`src/rtl/keypad_pkg.sv`:
```
// rtl/keypad_pkg.sv - shared key codes, scan/FSM enums and matrix-to-code mapping for the keypad scanner
package keypad_pkg;

  localparam logic [3:0] KEY_STAR = 4'hA;
  localparam logic [3:0] KEY_HASH = 4'hB;
  localparam logic [3:0] KEY_NONE = 4'hF;

  typedef enum logic [1:0] {
    SCAN_NONE,
    SCAN_KEY,
    SCAN_MULTI
  } scan_res_t;

  typedef enum logic [1:0] {
    ST_IDLE,
    ST_CONFIRM,
    ST_HELD
  } state_t;

  // Rows 0-2 hold digits 1-9 in reading order; row 3 is "*", "0", "#".
  function automatic logic [3:0] key_code_of(input logic [1:0] row, input logic [1:0] col);
    logic [3:0] code;
    if (row == 2'd3) begin
      unique case (col)
        2'd0:    code = KEY_STAR;
        2'd1:    code = 4'd0;
        default: code = KEY_HASH;
      endcase
    end else begin
      code = {2'b00, row} * 4'd3 + {2'b00, col} + 4'd1;
    end
    return code;
  endfunction

  function automatic logic [9:0] digit_onehot(input logic [3:0] code);
    logic [9:0] vec;
    vec = '0;
    if (code <= 4'd9) begin
      vec = 10'd1 << code;
    end
    return vec;
  endfunction

endpackage

```
`src/rtl/keypad_if.sv`:
```
// rtl/keypad_if.sv - keypad digit/strobe interface between the scanner (master) and the controller (slave)
interface keypad_if;
  import keypad_pkg::*;

  logic [9:0] keypad;
  logic [3:0] key_code;
  logic       key_valid;
  logic       lock;

  modport master (
    output keypad,
    output key_code,
    output key_valid,
    input  lock
  );

  modport slave (
    input  keypad,
    input  key_code,
    input  key_valid,
    output lock
  );

endinterface

```
`src/rtl/keypad_row_driver.sv`:
```
// rtl/keypad_row_driver.sv - row prescaler/rotation, column synchronizer and per-scan 12-bit snapshot capture
module keypad_row_driver #(
  parameter int CLK_DIV = 1000
) (
  input  logic        clock,
  input  logic        clear,
  input  logic [2:0]  col_n,
  output logic [3:0]  row_n,
  output logic [11:0] snapshot,
  output logic        scan_done
);

  localparam int PW = (CLK_DIV > 1) ? $clog2(CLK_DIV) : 1;

  logic [2:0]    col_meta;
  logic [2:0]    col_sync;
  logic [PW-1:0] prescale;
  logic [1:0]    row;
  logic          row_end;

  assign row_end = (prescale == PW'(CLK_DIV - 1));
  assign row_n   = ~(4'b0001 << row);

  // Snapshot bit (row*3 + col) is high when that key is down.
  always_ff @(posedge clock) begin
    if (clear) begin
      col_meta  <= 3'b111;
      col_sync  <= 3'b111;
      prescale  <= '0;
      row       <= 2'd0;
      snapshot  <= '0;
      scan_done <= 1'b0;
    end else begin
      col_meta  <= col_n;
      col_sync  <= col_meta;
      scan_done <= row_end && (row == 2'd3);
      if (row_end) begin
        prescale <= '0;
        row      <= row + 2'd1;
        unique case (row)
          2'd0:    snapshot[2:0]  <= ~col_sync;
          2'd1:    snapshot[5:3]  <= ~col_sync;
          2'd2:    snapshot[8:6]  <= ~col_sync;
          default: snapshot[11:9] <= ~col_sync;
        endcase
      end else begin
        prescale <= prescale + PW'(1);
      end
    end
  end

endmodule

```
`src/rtl/keypad_scanner.sv`:
```
// rtl/keypad_scanner.sv - 4x3 keypad scanner top with debounce FSM; auto-repeat under KEYPAD_REPEAT_EN
module keypad_scanner
  import keypad_pkg::*;
#(
  parameter int CLK_DIV        = 1000,
  parameter int DEBOUNCE_SCANS = 3
`ifdef KEYPAD_REPEAT_EN
  , parameter int REPEAT_DELAY  = 50,
  parameter int REPEAT_PERIOD = 10
`endif
) (
  input  logic       clock,
  input  logic       clear,
  input  logic [2:0] col_n,
  output logic [3:0] row_n,
  keypad_if.master   kp
);

  localparam int CW = $clog2(DEBOUNCE_SCANS + 1);

  logic [11:0]   snapshot;
  logic          scan_done;
  scan_res_t     scan_res;
  logic [3:0]    scan_code;
  logic          same_key;
  logic          accept;

  state_t        state, state_n;
  logic [3:0]    cand, cand_n;
  logic [CW-1:0] cnt, cnt_n;
  logic [CW-1:0] rel_cnt, rel_cnt_n;
  logic [9:0]    keypad_q, keypad_n;
  logic [3:0]    code_q, code_n;
  logic          valid_q, valid_n;

`ifdef KEYPAD_REPEAT_EN
  localparam int RMAX = (REPEAT_DELAY > REPEAT_PERIOD) ? REPEAT_DELAY : REPEAT_PERIOD;
  localparam int HW   = $clog2(RMAX + 1);

  logic [HW-1:0] hold_cnt, hold_cnt_n;
  logic          rpt_phase, rpt_phase_n;
  logic          armed, armed_n;
`endif

  keypad_row_driver #(
    .CLK_DIV (CLK_DIV)
  ) u_row_driver (
    .clock     (clock),
    .clear     (clear),
    .col_n     (col_n),
    .row_n     (row_n),
    .snapshot  (snapshot),
    .scan_done (scan_done)
  );

  always_comb begin : scan_eval
    logic [3:0] ones;
    ones      = '0;
    scan_code = KEY_NONE;
    for (int i = 0; i < 12; i++) begin
      if (snapshot[i]) begin
        ones      = ones + 4'd1;
        scan_code = key_code_of(2'(i / 3), 2'(i % 3));
      end
    end
    if (ones == 4'd0) begin
      scan_res = SCAN_NONE;
    end else if (ones == 4'd1) begin
      scan_res = SCAN_KEY;
    end else begin
      scan_res = SCAN_MULTI;
    end
  end

  assign same_key = (scan_res == SCAN_KEY) && (scan_code == cand);

  always_comb begin
    state_n   = state;
    cand_n    = cand;
    cnt_n     = cnt;
    rel_cnt_n = rel_cnt;
    keypad_n  = keypad_q;
    code_n    = code_q;
    valid_n   = 1'b0;
    accept    = 1'b0;
`ifdef KEYPAD_REPEAT_EN
    hold_cnt_n  = hold_cnt;
    rpt_phase_n = rpt_phase;
    armed_n     = armed;
`endif
    if (scan_done) begin
      unique case (state)
        ST_IDLE: begin
          if (scan_res == SCAN_KEY) begin
            cand_n = scan_code;
            cnt_n  = CW'(1);
            if (DEBOUNCE_SCANS == 1) begin
              accept = 1'b1;
            end else begin
              state_n = ST_CONFIRM;
            end
          end
        end
        ST_CONFIRM: begin
          if (same_key) begin
            cnt_n = cnt + CW'(1);
            if (cnt_n == CW'(DEBOUNCE_SCANS)) begin
              accept = 1'b1;
            end
          end else if (scan_res == SCAN_KEY) begin
            cand_n = scan_code;
            cnt_n  = CW'(1);
          end else begin
            state_n = ST_IDLE;
            cnt_n   = '0;
          end
        end
        ST_HELD: begin
          if (same_key) begin
            rel_cnt_n = '0;
`ifdef KEYPAD_REPEAT_EN
            // Repeats only follow a press that was strobed when accepted.
            if (armed && !kp.lock) begin
              hold_cnt_n = hold_cnt + HW'(1);
              if (hold_cnt_n == (rpt_phase ? HW'(REPEAT_PERIOD) : HW'(REPEAT_DELAY))) begin
                valid_n     = 1'b1;
                hold_cnt_n  = '0;
                rpt_phase_n = 1'b1;
              end
            end
`endif
          end else begin
            rel_cnt_n = rel_cnt + CW'(1);
            if (rel_cnt_n == CW'(DEBOUNCE_SCANS)) begin
              keypad_n  = '0;
              state_n   = ST_IDLE;
              rel_cnt_n = '0;
`ifdef KEYPAD_REPEAT_EN
              armed_n   = 1'b0;
`endif
            end
          end
        end
        default: state_n = ST_IDLE;
      endcase

      if (accept) begin
        state_n   = ST_HELD;
        cnt_n     = '0;
        rel_cnt_n = '0;
        if (!kp.lock) begin
          valid_n  = 1'b1;
          code_n   = cand_n;
          keypad_n = digit_onehot(cand_n);
        end else begin
          keypad_n = '0;
        end
`ifdef KEYPAD_REPEAT_EN
        hold_cnt_n  = '0;
        rpt_phase_n = 1'b0;
        armed_n     = !kp.lock;
`endif
      end
    end
  end

  always_ff @(posedge clock) begin
    if (clear) begin
      state    <= ST_IDLE;
      cand     <= KEY_NONE;
      cnt      <= '0;
      rel_cnt  <= '0;
      keypad_q <= '0;
      code_q   <= KEY_NONE;
      valid_q  <= 1'b0;
`ifdef KEYPAD_REPEAT_EN
      hold_cnt  <= '0;
      rpt_phase <= 1'b0;
      armed     <= 1'b0;
`endif
    end else begin
      state    <= state_n;
      cand     <= cand_n;
      cnt      <= cnt_n;
      rel_cnt  <= rel_cnt_n;
      keypad_q <= keypad_n;
      code_q   <= code_n;
      valid_q  <= valid_n;
`ifdef KEYPAD_REPEAT_EN
      hold_cnt  <= hold_cnt_n;
      rpt_phase <= rpt_phase_n;
      armed     <= armed_n;
`endif
    end
  end

  assign kp.keypad    = keypad_q;
  assign kp.key_code  = code_q;
  assign kp.key_valid = valid_q;

endmodule

```
`src/flat_wrapper.sv`:
```
// flat-port wrapper written by rule: the top's interface ports become plain ports
module keypad_scanner_flat import keypad_pkg::*;
#(
  parameter int CLK_DIV        = 1000,
  parameter int DEBOUNCE_SCANS = 3

)
  (clock, clear, col_n, row_n, kp_keypad, kp_key_code, kp_key_valid, kp_lock);
  keypad_if kp_i ();
  input  logic clock;
  input  logic clear;
  input  logic [2:0] col_n;
  output logic [3:0] row_n;
  output wire logic [$bits(kp_i.keypad)-1:0] kp_keypad;
  output wire logic [$bits(kp_i.key_code)-1:0] kp_key_code;
  output wire logic [$bits(kp_i.key_valid)-1:0] kp_key_valid;
  input wire logic [$bits(kp_i.lock)-1:0] kp_lock;
  assign kp_keypad = kp_i.keypad;
  assign kp_key_code = kp_i.key_code;
  assign kp_key_valid = kp_i.key_valid;
  assign kp_i.lock = kp_lock;
  keypad_scanner #(.CLK_DIV(CLK_DIV), .DEBOUNCE_SCANS(DEBOUNCE_SCANS)) u_core (.clock(clock), .clear(clear), .col_n(col_n), .row_n(row_n), .kp(kp_i));
endmodule
```
`config.mk`:
```
export PLATFORM = asap7
export DESIGN_NAME = keypad_scanner_flat
export DESIGN_NICKNAME = d
export VERILOG_FILES = /design/src/rtl/keypad_pkg.sv /design/src/rtl/keypad_if.sv /design/src/rtl/keypad_row_driver.sv /design/src/rtl/keypad_scanner.sv /design/src/flat_wrapper.sv
export SDC_FILE = /design/constraint.sdc
export NUM_CORES = 1
export LEC_CHECK = 0
export BUFFER_PORTS_ARGS = -buffer_cell BUFx4_ASAP7_75t_R
export CORE_MARGIN = 1
export CORE_UTILIZATION = 65
export CORNER = BC
export DETAILED_ROUTE_END_ITERATION = 10
export HOLD_SLACK_MARGIN = 12.0
export PLACE_DENSITY = 0.94
export SYNTH_ARGS = -nofsm -noshare
export SYNTH_HDL_FRONTEND = slang
export SYNTH_HIERARCHICAL = 1
export SYNTH_MINIMUM_KEEP_SIZE = 0
export SYNTH_SLANG_ARGS = --single-unit
```
`constraint.sdc`:
```
# times in ps, capacitances in fF
create_clock -name clock -period 680 [get_ports clock]
set_input_delay 34 -clock clock [delete_from_list [all_inputs] [get_ports clock]]
set_output_delay 34 -clock clock [all_outputs]
set_load 3 [all_outputs]
```
## Word-level counts from Yosys, hierarchy flattened

Cells that the tools add are included.

| storage, ports and cells | value |
|---|---|
| bits in latches | 0 |
| ROM bits | 0 |
| memories | 0 |
| memory bits (writable) | 0 |
| flip-flop bits (word level) | 56 |
| input port bits | 6 |
| output and inout bits | 19 |

| operators by class | value |
|---|---|
| bitwise logic cells | 6 |
| shift-type cells | 2 |
| multiply operators | 0 |
| add/subtract/negate cells | 15 |
| order comparisons | 1 |
| eq/ne operators | 17 |
| reduce and logical (&&, ||, !) cells | 20 |
| multiplexer cells | 56 |
| div/mod/pow operators | 0 |

Operators with widths:

| operator | number |
|---|---|
| $mux 4 | 26 |
| $mux 10 | 6 |
| $add 4x1->4 const B | 10 |
| $mux 2 | 14 |
| $add 10x1->10 const B | 1 |
| $eq 10x10->1 const B | 1 |
| $eq 2x2->1 const B | 5 |
| $reduce_and 2->1 | 5 |
| $shl 1x4->10 const A | 1 |
| $ne 3x3->1 const B | 3 |
| $pmux 4 s2 | 1 |
| $mux 1 | 7 |
| $add 2x1->2 const B | 3 |
| $eq 2x1->1 const B | 3 |
| $ne 3x1->1 const B | 2 |
| $pmux 2 s3 | 1 |
| $reduce_and 3->1 | 2 |
| $reduce_and 6->1 | 1 |
| $reduce_or 3->1 | 2 |
| $eq 4x1->1 const B | 1 |
| $eq 4x4->1 | 1 |
| $le 4x4->1 const B | 1 |
| $logic_not 2->1 | 2 |
| $logic_not 4->1 | 1 |
| other kinds (12) | 17 |

## Logic depth before layout (Yosys ltp)

Gate-level depths: netlist (run 1).

| logic depth | value |
|---|---|
| depth after elaboration | 35 |
| mapped depth | 14 |
| mapped depth without buffers | 10 |

## By module

Netlist (run 1), hierarchy kept.

Modules (own cells, without submodules):

| module | sequential area each (um^2) | area each (um^2) | times used | cells an instance |
|---|---|---|---|---|
| keypad_scanner | 7.290 | 35.604 | 1 | 314 |
| keypad_row_driver | 9.040 | 18.123 | 1 | 128 |

## Least setup slack after synthesis (run 1)

Ideal clock, no wire load.

| timing path | value |
|---|---|
| kind | register to register |
| start | register u_core.u_row_driver.snapshot[2] |
| end | register u_core.keypad_q[6] (netlist: u_core/kp.keypad[6]) |
| setup time | 14.1 ps |
| clock period less this slack | 330.3 ps |
| cell stages (with the launch flop) | 13 |
| arrival time | 316.2 ps |
| required time | 665.9 ps |
| setup slack | 349.7 ps |
| cell sequence | DFFHQNx1 -> INVx1 -> BUFx6f -> XOR2x1 -> XNOR2x1 -> XNOR2x1 -> XNOR2x2 -> AOI211x1 -> OR5x1 -> OA21x2 -> BUFx6f -> OR5x1 -> AOI21x1 |

| on the way | value |
|---|---|
| word-level cells in the longest chain between the ends | 31 |
| elaborated cells between the ends (all ways) | 52 |

Ends and longest elaborated chain:

| item | RTL line | source |
|---|---|---|
| start, declared | keypad_row_driver.sv:9 | `output logic [11:0] snapshot,` |
| start signal, assigned | keypad_row_driver.sv:41 | `2'd0: snapshot[2:0] <= ~col_sync;` |
| $mux 4 | keypad_scanner.sv:61 | `if (snapshot[i]) begin` |
| $add 4x1->4 | keypad_scanner.sv:62 | `ones = ones + 4'd1;` |
| $mux 4 | keypad_scanner.sv:61 |  |
| $add 4x1->4 | keypad_scanner.sv:62 |  |
| $mux 4 | keypad_scanner.sv:61 |  |
| $add 4x1->4 | keypad_scanner.sv:62 |  |
| $mux 4 | keypad_scanner.sv:61 |  |
| $add 4x1->4 | keypad_scanner.sv:62 |  |
| (+15 left out) | - |  |
| $mux 4 or $logic_and 1x1->1 (tied branches) | keypad_scanner.sv:94, keypad_scanner.sv:110, keypad_scanner.sv:75 |  |
| $mux 4 | keypad_scanner.sv:105 | `if (same_key) begin` |
| $pmux 4 s2 | keypad_scanner.sv:92 | `unique case (state)` |
| $mux 4 | keypad_scanner.sv:91 | `if (scan_done) begin` |
| $le 4x4->1 or $shl 1x4->10 (tied branches) | keypad_pkg.sv:38, keypad_pkg.sv:39 |  |
| $mux 10 | keypad_pkg.sv:38 | `if (code <= 4'd9) begin` |
| $mux 10 | keypad_scanner.sv:151 | `if (!kp.lock) begin` |
| $mux 10 | keypad_scanner.sv:147 | `if (accept) begin` |
| end signal, assigned | keypad_scanner.sv:186 | `keypad_q <= keypad_n;` |
| end, declared | keypad_scanner.sv:32 | `logic [9:0] keypad_q, keypad_n;` |

Parallel ways exist; a longest one is shown, timed or not. The select of a mux whose other input is x is not followed.
A chain may end at the register's enable or synchronous reset.

## Final worst setup path (run 1)

| timing path | value |
|---|---|
| start | register u_core.u_row_driver.snapshot[2] |
| end | register u_core.keypad_q[1] (netlist: u_core/kp.keypad[1]) |

The elaborated chain is that of the path after synthesis.

==> results of run 1 <==
## cells by family (layout without fill, tap and decap cells)
kind of cell	count (synthesis)	in the layout	share of synthesized area
XOR/XNOR	16	16	0.0494
AO/OA/AOI/OAI	98	98	0.216
AND/OR/NAND/NOR	184	184	0.331
buffers and inverters	87	90	0.0972
flip-flops	56	56	0.304
adder cells (fa/ha/maj)	1	1	0.00244
## area by class of cell
type | count | area [sq um] | share of cell area
Sequential cell | 56 | 16.3 | 0.287
Clock buffer | 7 | 1.04 | 0.0182
Clock inverter | 1 | 0.321 | 0.00564
Timing Repair Buffer | 28 | 2.74 | 0.0482
Inverter | 54 | 2.36 | 0.0415
Multi-Input combinational cell | 299 | 32.2 | 0.566
Tap cell | 66 | 1.92 | 0.0338
## power breakdown
group | internal (mW) | switching [mW] | leakage (nW) | total [mW]
clock network | 0.0416 | 0.0418 | 0.996 | 0.0834
logic | 0.00319 | 0.00335 | 32.0 | 0.00658
registers | 0.125 | 0.00119 | 8.72 | 0.126
## worst max-delay path: stages, from the launching register on
cell and delay [ps]:
DFFHQNx1 46, INVx1 45, XOR2x1 39, XOR2x2 31, AND4x1 18, OR3x1 22, OR5x1 50, OR5x1 42
OA21x2 32, OR4x1 41, OAI22x1 15
## registers in the layout (all words and copies together) (netlist names), 3 cells and up
register                      count
u_core/u_row_driver/col_meta      3
u_core/u_row_driver/prescale     10
u_core/u_row_driver/col_sync      3
u_core/u_row_driver/snapshot     12
u_core/kp.key_code                4
u_core/cand                       4
u_core/kp.keypad                 10
## layer usage
layer / vias up / global-route usage
M5: 0 / 0.0150
M2: 1974 / 0.185
M3: 178 / 0.191
M4: 11 / 0.0253
M7: - / 0
M6: 0 / 0
M1: 1525 / -
## layout by cell type (no fill, tap or decap), types with 9 or more instances in the layout
cell / n
DFFHQNx1: 56
INVx1: 54
NAND2x1: 43
BUFx4: 24
OA211x2: 24
OR4x1: 21
OR2x2: 20
AO21x1: 20
OR3x1: 18
AND3x1: 16
AND2x2: 15
OAI21x1: 13
OA21x2: 13
AOI21x1: 13
NOR2x1: 12
OR5x1: 12
BUFx2: 9
## stage by stage
step / instances / total power, mW / hold WS (ps) / instance area (sq um) / setup WS, ps
global route: 511 / 0.220 / 13.1 / 56.9 / 270
detailed placement: 499 / 0.137 / 30.9 / 55.2 / 292
CTS: 511 / 0.216 / 12.7 / 56.9 / 283
floorplan: 442 / 0.135 / 30.4 / 53.7 / 350
global placement: 499 / 0.136 / 30.5 / 55.2 / 297
finish: 511 / 0.216 / 14.8 / 56.9 / 281
## path summary, 6_finish.rpt
kind / startpoint / to / slack [ps] / cells after the start
max: u_core/u_row_driver/snapshot[2] / u_core/kp.keypad[1] / 281 / 10
min: clear / u_core/cnt[1] / 15 / 2
max reg2reg: u_core/u_row_driver/snapshot[2] / u_core/kp.keypad[1] / 281 / 10
min reg2reg: u_core/u_row_driver/col_meta[2] / u_core/u_row_driver/col_sync[2] / 32 / 1
## repair_timing
item | CTS | global route
hold buffers | 4 | 0
setup buffers | 0 | 0
hold endpoints to repair | 4 | 0
==> results.rst, run 1 <==
.. list-table::
   :header-rows: 1

   * - Metric
     - Value
   * - Critical path endpoint category
     - flop
   * - Routed Antenna Nets
     - 0
   * - Total grt overflow
     - 0
   * - Number of DRC markers in iteration 0
     - 150
   * - Deepest level of the CTS H-tree
     - 2
   * - Fmax achieved
     - 2500 MHz
   * - Latest clock arrival within the worst-skew pair
     - 46 ps
   * - Top Ports
     - 25
   * - Part of the Yosys area used for sequential elements
     - 0.304
   * - Pwr/cell area
     - 3790 nW/um^2
   * - Per-instance average area after synthesis
     - 0.122 sq um
   * - First-pass GRT wire length
     - 1460 um
   * - Clock sinks
     - 56
   * - Wire length per cell
     - 1.67 um
   * - Top metal layer carrying routed signals
     - M5
   * - Clock transition at the registers of the reported paths
     - 39 ps
   * - Detail Route M3 WL
     - 459 um
   * - Synth Flop Type
     - DFFHQNx1
   * - Tot GR Track Use
     - 0.0865
   * - CTS tree
     - built
   * - Wire length on M2
     - 308 um
   * - Core area
     - 80.4 sq um
   * - Standard-cell row count
     - 33
   * - Top post-synthesis cells by area
     - DFFHQNx1, NAND2x1, OA211x2
   * - DRT Pass-1 Iters
     - 4
   * - Final weighted congestion in routability-driven placement
     - 0.621
   * - Die height
     - 11.1 um
   * - Startpoint kind of the worst setup timing path
     - flop
   * - Result of the run
     - completed
   * - Slew Viols, Final
     - 0
   * - Share of the synthesized area in the top cell type
     - 0.304
   * - Clock Path Buffers
     - 2
   * - Type of the tightest min-delay check
     - in -> reg
   * - Classification of the worst setup path
     - reg -> reg
   * - Max-capacitance violation count
     - 0
   * - Data required, critical path
     - 712 ps
   * - Warning count from the yosys run
     - 34
   * - Number of filler cells placed in the layout
     - 379
   * - Rel. slew slack
     - 0.665
   * - Die outline width
     - 11.1 um
   * - Total of buffers placed on input and output ports
     - 24
   * - Post-synth top cells
     - DFFHQNx1, INVx1, NAND2x1
   * - Final worst-path cycle share
     - 0.587
   * - Fin Setup TNS
     - 0 ps
   * - Utilization of the core after routing
     - 0.708
   * - Worst-path maximum fanout
     - 19
   * - Synth cell types
     - 39
   * - Number of nets in the layout
     - 450
   * - Antenna diode instance count
     - 0
   * - Worst vdd rail ir drop
     - 1.63 mV
   * - Final setup violation count
     - 0
   * - Lkg Pwr
     - 41.8 nW
   * - M4 wirelength from detailed routing
     - 74 um
   * - Post-Synthesis Cells
     - 442
   * - Transition at the pin with the smallest max-transition slack
     - 107 ps
   * - Vias in the first global route
     - 3,422
   * - Effective utilization at floorplan
     - 0.669
   * - Hold Violations, Final
     - 0
   * - Synthesis-to-finish area growth
     - 5.89%
   * - Dpl hpwl
     - 642 um
   * - Vias
     - 3,688
   * - Post-detailed-route DRC marker count
     - 0
   * - Drt via density
     - 7.22
   * - Worst clock skew
     - 5.64 ps
   * - Most frequent cell after synthesis
     - DFFHQNx1
   * - Largest net degree at the start of global routing
     - 23
   * - Combined area of all synthesized cells
     - 53.7 sq um
   * - Unrepaired setup endpoints after global routing
     - no
   * - Area leader, netlist
     - DFFHQNx1
   * - CTS Root Cell
     - BUFx2
   * - Min Tclk post-route
     - 399 ps
   * - Area of the die
     - 123 sq um
   * - Fraction of synthesis flops using an asynchronous set or reset pin
     - 0
   * - Fraction of final layout cells sized beyond drive strength 1
     - 0.303
   * - Total CTS buffers
     - 5
   * - #FFs+latches synth
     - 56
   * - Wirelength, routed
     - 852 um
   * - Number of nets produced by synthesis
     - 448
   * - Worst EP arrival
     - 431 ps
   * - Post-CTS Resized
     - 0
(Power assumes the default switching activity.)
==> run 2, diff against run 1 <==
--- a/config.mk
+++ b/config.mk
@@ -7,11 +7,11 @@
 export LEC_CHECK = 0
 export BUFFER_PORTS_ARGS = -buffer_cell BUFx4_ASAP7_75t_R
 export CORE_MARGIN = 1
-export CORE_UTILIZATION = 65
+export CORE_UTILIZATION = 61
 export CORNER = BC
 export DETAILED_ROUTE_END_ITERATION = 10
 export HOLD_SLACK_MARGIN = 12.0
-export PLACE_DENSITY = 0.94
+export PLACE_DENSITY = 0.9
 export SYNTH_ARGS = -nofsm -noshare
 export SYNTH_HDL_FRONTEND = slang
 export SYNTH_HIERARCHICAL = 1
==> constraint.sdc (replaced) <==
# times in ps, capacitances in fF
create_clock -name clock -period 370 [get_ports clock]
set_input_delay 18.5 -clock clock [delete_from_list [all_inputs] [get_ports clock]]
set_output_delay 18.5 -clock clock [all_outputs]
set_load 3 [all_outputs]
==> run 2 against run 1 <==
Net effect:
- via count grew 5.0%
- fmax increased by 12%
- register-to-register slack got worse by 270 ps
==> results.rst, run 2 (synthesis results as in run 1) <==
.. list-table::
   :header-rows: 1

   * - Metric
     - Value
   * - Hold-fix buffer count after cts
     - 14 (+10)
   * - Top Ports
     - 25 (unchanged)
   * - Classification of the worst setup path
     - reg -> reg
   * - Data required, critical path
     - 404 ps (-307 ps)
   * - Total of buffers placed on input and output ports
     - 24 (unchanged)
   * - DRT Pass-1 Iters
     - 4 (unchanged)
   * - Effective utilization at floorplan
     - 0.626 (-0.0422)
   * - Latest clock arrival within the worst-skew pair
     - 47 ps (about the same)
   * - Leading cell type in the layout, fill and taps excluded
     - DFFHQNx1
   * - Post-Layout Cell Count
     - 538 (+5.3%)
   * - Drt via density
     - 7.20 (-0.25%)
   * - Critical path endpoint category
     - flop
   * - Worst EP arrival
     - 391 ps (-40 ps)
   * - Wire length per cell
     - 1.68 um (+0.89%)
   * - Tot GR Track Use
     - 0.0906 (+0.00406)
   * - Die height
     - 11.4 um (+2.6%)
   * - Transition at the pin with the smallest max-transition slack
     - 103 ps (-4.38 ps)
   * - Wirelength, routed
     - 905 um (+6.2%)
   * - Reg-to-Reg Start
     - u_core/u_row_driver/snapshot[3]
   * - Vias
     - 3,873 (+5.0%)
   * - Area of the die
     - 130 sq um (+5.4%)
   * - Vias in the first global route
     - 3,581 (+4.6%)
   * - Dpl hpwl
     - 695 um (+8.1%)
   * - Min Tclk post-route
     - 357 ps (-42.4 ps)
   * - Number of nets in the layout
     - 475 (+5.6%)
   * - Depth of the worst register-to-register path
     - 11 (+1)
   * - Largest net degree at the start of global routing
     - 23 (unchanged)
   * - Result of the run
     - completed
   * - Final setup violation count
     - 0 (unchanged)
   * - Endpoint of the worst-slack reg-to-reg timing path
     - u_core/kp.keypad[1]
   * - Standard-cell row count
     - 34 (+3.0%)
   * - Final weighted congestion in routability-driven placement
     - 0.616 (-0.68%)
   * - Fin Setup TNS
     - 0 ps (unchanged)
   * - Total grt overflow
     - 0 (unchanged)
   * - Clock transition at the registers of the reported paths
     - 42 ps (+3 ps)
   * - Core area
     - 85.8 sq um (+6.7%)
   * - Synthesis-to-finish area growth
     - 8.96%
   * - Post-detailed-route DRC marker count
     - 0 (unchanged)
   * - Type of the tightest min-delay check
     - in -> reg
   * - Number of buffers inserted to repair setup after CTS
     - 0 (unchanged)
   * - First-pass GRT wire length
     - 1550 um (+5.7%)
   * - Largest stage delay, worst path
     - 47 ps (-3 ps)
   * - Final hold slack
     - 17.3 ps (+2.45 ps)
   * - Startpoint kind of the worst setup timing path
     - flop
   * - Number of placed cells counting well taps
     - 516 (+3.4%)
   * - Highest-count cells in the layout ignoring fill and taps
     - DFFHQNx1, INVx1, NAND2x1
   * - Pwr/cell area
     - 6160 nW/um^2 (+63%)
   * - Clock sinks
     - 56 (unchanged)
   * - Routed Antenna Nets
     - 0 (unchanged)
   * - Crit-path most repeated cell
     - OR3x1
   * - Largest register FFs
     - 12 (unchanged)
   * - Final worst-path cycle share
     - 0.965 (+0.378)
   * - M2 track demand over resource
     - 0.195 (+0.0101)
   * - M4 Usage GRT
     - 0.0256 (+0.000255)
   * - Max-capacitance violation count
     - 0 (unchanged)
   * - Cell depth of the worst hold path
     - 5 (+3)
   * - Series of cell instances along the critical path
     - INVx1 -> XNOR2x2 -> AND3x1 -> OA21x2 -> OR3x1 -> OR5x1 -> BUFx3 -> OR3x1 -> AO21x1 -> OR4x1 -> OAI22x1
   * - Slack of the worst reg-to-reg path
     - 13 ps (-268 ps)
   * - Post-CTS Resized
     - 0 (unchanged)
   * - CTS tree
     - built
   * - Unrepaired setup endpoints after global routing
     - no
   * - Clock Path Buffers
     - 2 (unchanged)
   * - Global Route M3 Usage
     - 0.204 (+0.0128)
   * - Cell with the largest stage delay on the worst path
     - DFFHQNx1
   * - Worst clock skew
     - 5.64 ps (-0.00582 ps)
   * - Busiest layer in global routing
     - M3
   * - Die outline width
     - 11.4 um (+2.6%)
   * - Number of filler cells placed in the layout
     - 429 (+13%)
   * - Hold-critical path endpoint
     - u_core/kp.key_valid
   * - Worst vdd rail ir drop
     - 2.80 mV (+72%)
   * - Lkg Pwr
     - 43.5 nW (+4.1%)
   * - Utilization of the core after routing
     - 0.683 (-0.0254)
   * - Rel. slew slack
     - 0.679 (+0.0137)
   * - Fraction of final layout cells sized beyond drive strength 1
     - 0.340 (+0.0371)
   * - Worst-path maximum fanout
     - 14 (-5)
   * - Total CTS buffers
     - 5 (unchanged)
   * - Number of DRC markers in iteration 0
     - 83 (-45%)
   * - Fmax achieved
     - 2800 MHz (+12%)
   * - Register bank with the most flops
     - u_core/u_row_driver/snapshot
   * - Post-placement setup slack
     - 23.9 ps (-268 ps)
   * - Deepest level of the CTS H-tree
     - 2 (unchanged)
   * - CTS Root Cell
     - BUFx2
   * - Slew Viols, Final
     - 0 (unchanged)
   * - Antenna diode instance count
     - 0 (unchanged)
   * - Final worst-path setup slack
     - 13.0 ps (-268 ps)
   * - Hold path startpoint
     - kp_lock
   * - Hold Violations, Final
     - 0 (unchanged)
==> run 2: cell count changes in the layout (fill, tap and decap cells not counted) <==
cell / change
INVx6: +1
CKINVDCx5p33: -1
BUFx2: +10
BUFx24: -1
BUFx12: -1
INVx5: +1
BUFx3: +15
CKINVDCx8: +1
==> run 2: worst max path at each step <==
stage	from	end	slack, ps	cells past startpoint
2_1_floorplan	u_core/u_row_driver/snapshot[2]	u_core/kp.keypad[6]	40	12
3_3_place_gp	u_core/u_row_driver/snapshot[3]	u_core/kp.keypad[1]	29	11
3_5_place_dp	u_core/u_row_driver/snapshot[3]	u_core/kp.keypad[0]	24	11
4_1_cts	u_core/u_row_driver/snapshot[3]	u_core/kp.keypad[0]	15	11
5_1_grt	u_core/u_row_driver/snapshot[3]	u_core/kp.keypad[0]	2	11
6_report	u_core/u_row_driver/snapshot[3]	u_core/kp.keypad[1]	13	11
==> run 2: through the flow <==
stage	power, mW	instance area, sq um
finish	0.361	58.5
global route	0.369	58.5
CTS	0.361	58.5
detailed placement	0.251	56.6
global placement	0.251	56.6
floorplan	0.248	53.7
==> run 2: report_power, final <==
group	internal [mW]	switching, mW
registers	0.229	0.00217
logic	0.00761	0.00677
clock network	0.0290	0.0859
==> run 2: routing by layer <==
metal / up-vias / part of all wire / wire [um]
M7: - / 0 / 0
M6: 0 / 0 / 0
M5: 0 / 0.0077 / 7
M4: 12 / 0.10 / 91
M3: 216 / 0.53 / 484
M2: 2071 / 0.36 / 322
M1: 1574 / - / -
==> run 2: critical path: cells and delay by family, from the launching register on <==
kind / cells / cell delay, ps
buf+inv: 2 / 61
compound gates: 3 / 54
flops: 1 / 47
xor+xnor: 1 / 40
simple gates: 5 / 138
==> run 2: cell type report <==
| class | instances | area [sq um] | area share |
|---|---|---|---|
| clock buffers | 5 | 0.365 | 0.00623 |
| clock inverters | 3 | 0.539 | 0.00922 |
| inverters | 54 | 2.36 | 0.0403 |
| multi-input cells | 299 | 32.2 | 0.550 |
| flip-flops and latches | 56 | 16.3 | 0.279 |
| well taps | 68 | 1.98 | 0.0339 |
| repair buffers | 53 | 4.78 | 0.0817 |
==> run 3, diff against run 2 <==
--- a/config.mk
+++ b/config.mk
@@ -6,12 +6,12 @@
 export NUM_CORES = 1
 export LEC_CHECK = 0
 export BUFFER_PORTS_ARGS = -buffer_cell BUFx4_ASAP7_75t_R
-export CORE_MARGIN = 1
+export CORE_MARGIN = 1.5
 export CORE_UTILIZATION = 61
 export CORNER = BC
 export DETAILED_ROUTE_END_ITERATION = 10
 export HOLD_SLACK_MARGIN = 12.0
-export PLACE_DENSITY = 0.9
+export PLACE_DENSITY = 0.81
 export SYNTH_ARGS = -nofsm -noshare
 export SYNTH_HDL_FRONTEND = slang
 export SYNTH_HIERARCHICAL = 1
==> run 3 against run 2 <==
Net effect:
- first-iteration DRC count up 13%
- largest cell class unchanged
- final area down 0.70%
- clock skew down 0.80 ps
- via count down 2.7%
- clock power down 9.6%
- count of clock-buffer cells in the layout unchanged
- non-clock buffer count down 4
- flip-flop and latch count unchanged
- die area up 18%
- critical path depth unchanged
- worst setup slack worse by 5.3 ps
==> results.rst, run 3 (synthesis results as in run 1) <==
.. list-table::
   :header-rows: 1

   * - Metric
     - Value
   * - Result of the run
     - completed
   * - Largest stage delay, worst path
     - 47 ps (about the same)
   * - Top Ports
     - 25 (unchanged)
   * - Drt via density
     - 7.05 (-2.0%)
   * - Vias in the first global route
     - 3,556 (-0.70%)
   * - Total CTS buffers
     - 5 (unchanged)
   * - Clock Path Buffers
     - 2 (unchanged)
   * - Fin Setup TNS
     - 0 ps (unchanged)
   * - Leading cell type in the layout, fill and taps excluded
     - DFFHQNx1
   * - Clock sinks
     - 56 (unchanged)
   * - Slack of the worst reg-to-reg path
     - 8 ps (-5 ps)
   * - Seq. cell area
     - 16.3 sq um (unchanged)
   * - Classification of the worst setup path
     - reg -> reg
   * - Max-capacitance violation count
     - 0 (unchanged)
   * - Post-detailed-route DRC marker count
     - 0 (unchanged)
   * - Final worst-path cycle share
     - 0.979 (+0.0144)
   * - Synthesis-to-finish area growth
     - 8.20%
   * - Wire length per cell
     - 1.70 um (+0.97%)
   * - Cell with the largest stage delay on the worst path
     - DFFHQNx1
   * - Total of buffers placed on input and output ports
     - 24 (unchanged)
   * - Die height
     - 12.4 um (+8.8%)
   * - Internal power consumption
     - 0.262 mW (-1.5%)
   * - Wirelength, routed
     - 907 um (+0.22%)
   * - Latest clock arrival within the worst-skew pair
     - 45 ps (-2 ps)
   * - Switching power share of the total
     - 0.251 (-0.0117)
   * - Dpl hpwl
     - 680 um (-2.1%)
   * - Pwr/cell area
     - 6020 nW/um^2 (-2.4%)
   * - Reg-to-Reg Start
     - u_core/u_row_driver/snapshot[3]
   * - Data required, critical path
     - 402 ps (-2 ps)
   * - Combinational group share of total power
     - 0.041 (about the same)
   * - CP Depth
     - 11 (unchanged)
   * - Deepest level of the CTS H-tree
     - 2 (unchanged)
   * - DRT Pass-1 Iters
     - 4 (unchanged)
   * - Largest register FFs
     - 12 (unchanged)
   * - Worst-path maximum fanout
     - 12 (-2)
   * - Worst clock skew
     - 4.84 ps (-0.799 ps)
   * - Final setup violation count
     - 0 (unchanged)
   * - Area of the die
     - 153 sq um (+18%)
   * - Slew Viols, Final
     - 0 (unchanged)
   * - Clock transition at the registers of the reported paths
     - 39 ps (-3 ps)
   * - Transition at the pin with the smallest max-transition slack
     - 105 ps (+1.72 ps)
   * - Final weighted congestion in routability-driven placement
     - 0.593 (-3.7%)
   * - Highest-count cells in the layout ignoring fill and taps
     - DFFHQNx1, INVx1, NAND2x1
   * - Depth of the worst register-to-register path
     - 11 (unchanged)
   * - Cell class contributing the biggest share of worst-path delay
     - simple AND/OR/NAND/NOR gates
   * - Register bank with the most flops
     - u_core/u_row_driver/snapshot
   * - Lkg Pwr
     - 42.9 nW (-1.3%)
   * - Flop pwr share
     - 0.661 (+0.019)
   * - Effective utilization at floorplan
     - 0.626 (unchanged)
   * - Fmax achieved
     - 2760 MHz (-1.5%)
   * - Clock network fraction of total power
     - 0.298 (-0.020)
   * - Min Tclk post-route
     - 362 ps (+5.32 ps)
   * - Standard-cell row count
     - 34 (unchanged)
   * - CTS Root Cell
     - BUFx2
   * - Switching power
     - 0.0878 mW (-7.4%)
   * - CP Launch Point
     - u_core/u_row_driver/snapshot[3]
   * - Wire length on M2
     - 349 um (+8.4%)
   * - Tot GR Track Use
     - 0.0745 (-0.0161)
   * - Fraction of final layout cells sized beyond drive strength 1
     - 0.337 (-0.00352)
   * - Detail Route M3 WL
     - 467 um (-3.5%)
   * - Total grt overflow
     - 0 (unchanged)
   * - CTS tree
     - built
   * - Antenna diode instance count
     - 0 (unchanged)
   * - Unrepaired setup endpoints after global routing
     - no
   * - Number of filler cells placed in the layout
     - 454 (+5.8%)
   * - Total area of multi-input combinational cells
     - 32.2 sq um (unchanged)
   * - Routed Antenna Nets
     - 0 (unchanged)
   * - Combined buffer and inverter count along the critical path
     - 3 (+1)
   * - Endpoint of the worst-slack reg-to-reg timing path
     - u_core/kp.keypad[1]
   * - Vias
     - 3,767 (-2.7%)
   * - Area after detailed placement
     - 56.3 sq um (-0.62%)
   * - Worst EP arrival
     - 395 ps (+3 ps)
   * - Number of nets in the layout
     - 471 (-0.84%)
   * - Fin area
     - 58.1 sq um (-0.70%)
   * - Number of DRC markers in iteration 0
     - 94 (+13%)
   * - Worst vdd rail ir drop
     - 2.60 mV (-7.2%)
   * - Largest net degree at the start of global routing
     - 23 (unchanged)
   * - Type of the tightest min-delay check
     - in -> reg
   * - Series of cell instances along the critical path
     - INVx1 -> BUFx3 -> INVx1 -> OA21x2 -> OR4x1 -> AND3x1 -> OR5x1 -> OR5x1 -> OA21x2 -> OR4x1 -> OAI22x1
   * - First-pass GRT wire length
     - 1560 um (+1.0%)
   * - Die outline width
     - 12.4 um (+8.8%)
   * - Startpoint kind of the worst setup timing path
     - flop
   * - Core area
     - 85.8 sq um (unchanged)
   * - Critical path endpoint category
     - flop
   * - Hold Violations, Final
     - 0 (unchanged)
   * - M4 wirelength from detailed routing
     - 77 um (-15%)
   * - Critical path destination
     - u_core/kp.keypad[1]
   * - Rel. slew slack
     - 0.673 (-0.00538)
run 3: cell count changes in the layout (fill, tap and decap cells not counted):
cell | previous run | this run
INVx1 | 54 | 53
CKINVDCx8 | 1 | 0
INVx6 | 1 | 0
INVx2 | 0 | 1
INVx5 | 1 | 0
INVx3 | 0 | 2
CKINVDCx5p33 | 0 | 1
BUFx3 | 15 | 11
run 3: layer usage:
| layer | up-vias | global-route usage | part of all wire |
|---|---|---|---|
| M7 | - | 0 | 0 |
| M6 | 0 | 0 | 0 |
| M5 | 0 | 0.0127 | 0.014 |
| M4 | 18 | 0.0225 | 0.085 |
| M3 | 171 | 0.161 | 0.51 |
| M2 | 2011 | 0.163 | 0.38 |
| M1 | 1567 | - | - |
run 3: tightest hold or removal path, stage by stage:
cell   delay (ps)
BUFx2          10
BUFx4          17
BUFx2          12
OR5x1          13
INVx1           5
run 3: how the worst min path moves through the flow:
| stage | slack, ps | to | startpoint | depth (start not counted) |
|---|---|---|---|---|
| after floorplan | 22 | u_core/u_row_driver/scan_done | clear | 2 |
| after global placement | 31 | u_core/u_row_driver/col_sync[2] | u_core/u_row_driver/col_meta[2] | 1 |
| after detailed placement | 31 | u_core/u_row_driver/col_sync[2] | u_core/u_row_driver/col_meta[2] | 1 |
| after CTS | 17 | u_core/kp.key_valid | kp_lock | 5 |
| after global routing | 17 | u_core/kp.key_valid | kp_lock | 5 |
| final | 18 | u_core/kp.key_valid | kp_lock | 5 |
run 3: area by class of cell:
| class | instances | area share |
|---|---|---|
| Clock buffer | 5 | 0.00627 |
| Timing Repair Buffer | 49 | 0.0762 |
| Clock inverter | 3 | 0.00803 |
| Sequential cell | 56 | 0.281 |
| Inverter | 54 | 0.0409 |
| Multi-Input combinational cell | 299 | 0.554 |
| Tap cell | 68 | 0.0341 |
run 3: repair_timing:
item,in CTS,in global routing
setup buffers,0,0
endpoints found under the setup margin,0,1
hold buffers,14,0
resized for setup,0,1
hold endpoints to repair,19,0
run 3: power groups by stage:
stage               registers (mW)  clock network (mW)  logic [mW]
floorplan                    0.240                   0     0.00872
global placement             0.240                   0      0.0110
detailed placement           0.240                   0      0.0111
CTS                          0.231               0.105      0.0143
global route                 0.232               0.111      0.0151
finish                       0.231               0.104      0.0144
run 3: metrics by stage:
| stage | worst slack [ps] | hold slack [ps] | util | power (mW) | std cells |
|---|---|---|---|---|---|
| 4_1_cts | 9.90 | 16.9 | 0.678 | 0.350 | 534 |
| 3_5_place_dp | 19.0 | 30.9 | 0.656 | 0.251 | 512 |
| 6_report | 7.67 | 17.9 | 0.678 | 0.350 | 534 |
| 2_1_floorplan | 39.7 | 22.2 | - | 0.248 | 442 |
| 3_3_place_gp | 23.3 | 30.6 | 0.656 | 0.251 | 512 |
| 5_1_grt | 1.56 | 16.6 | 0.678 | 0.357 | 534 |
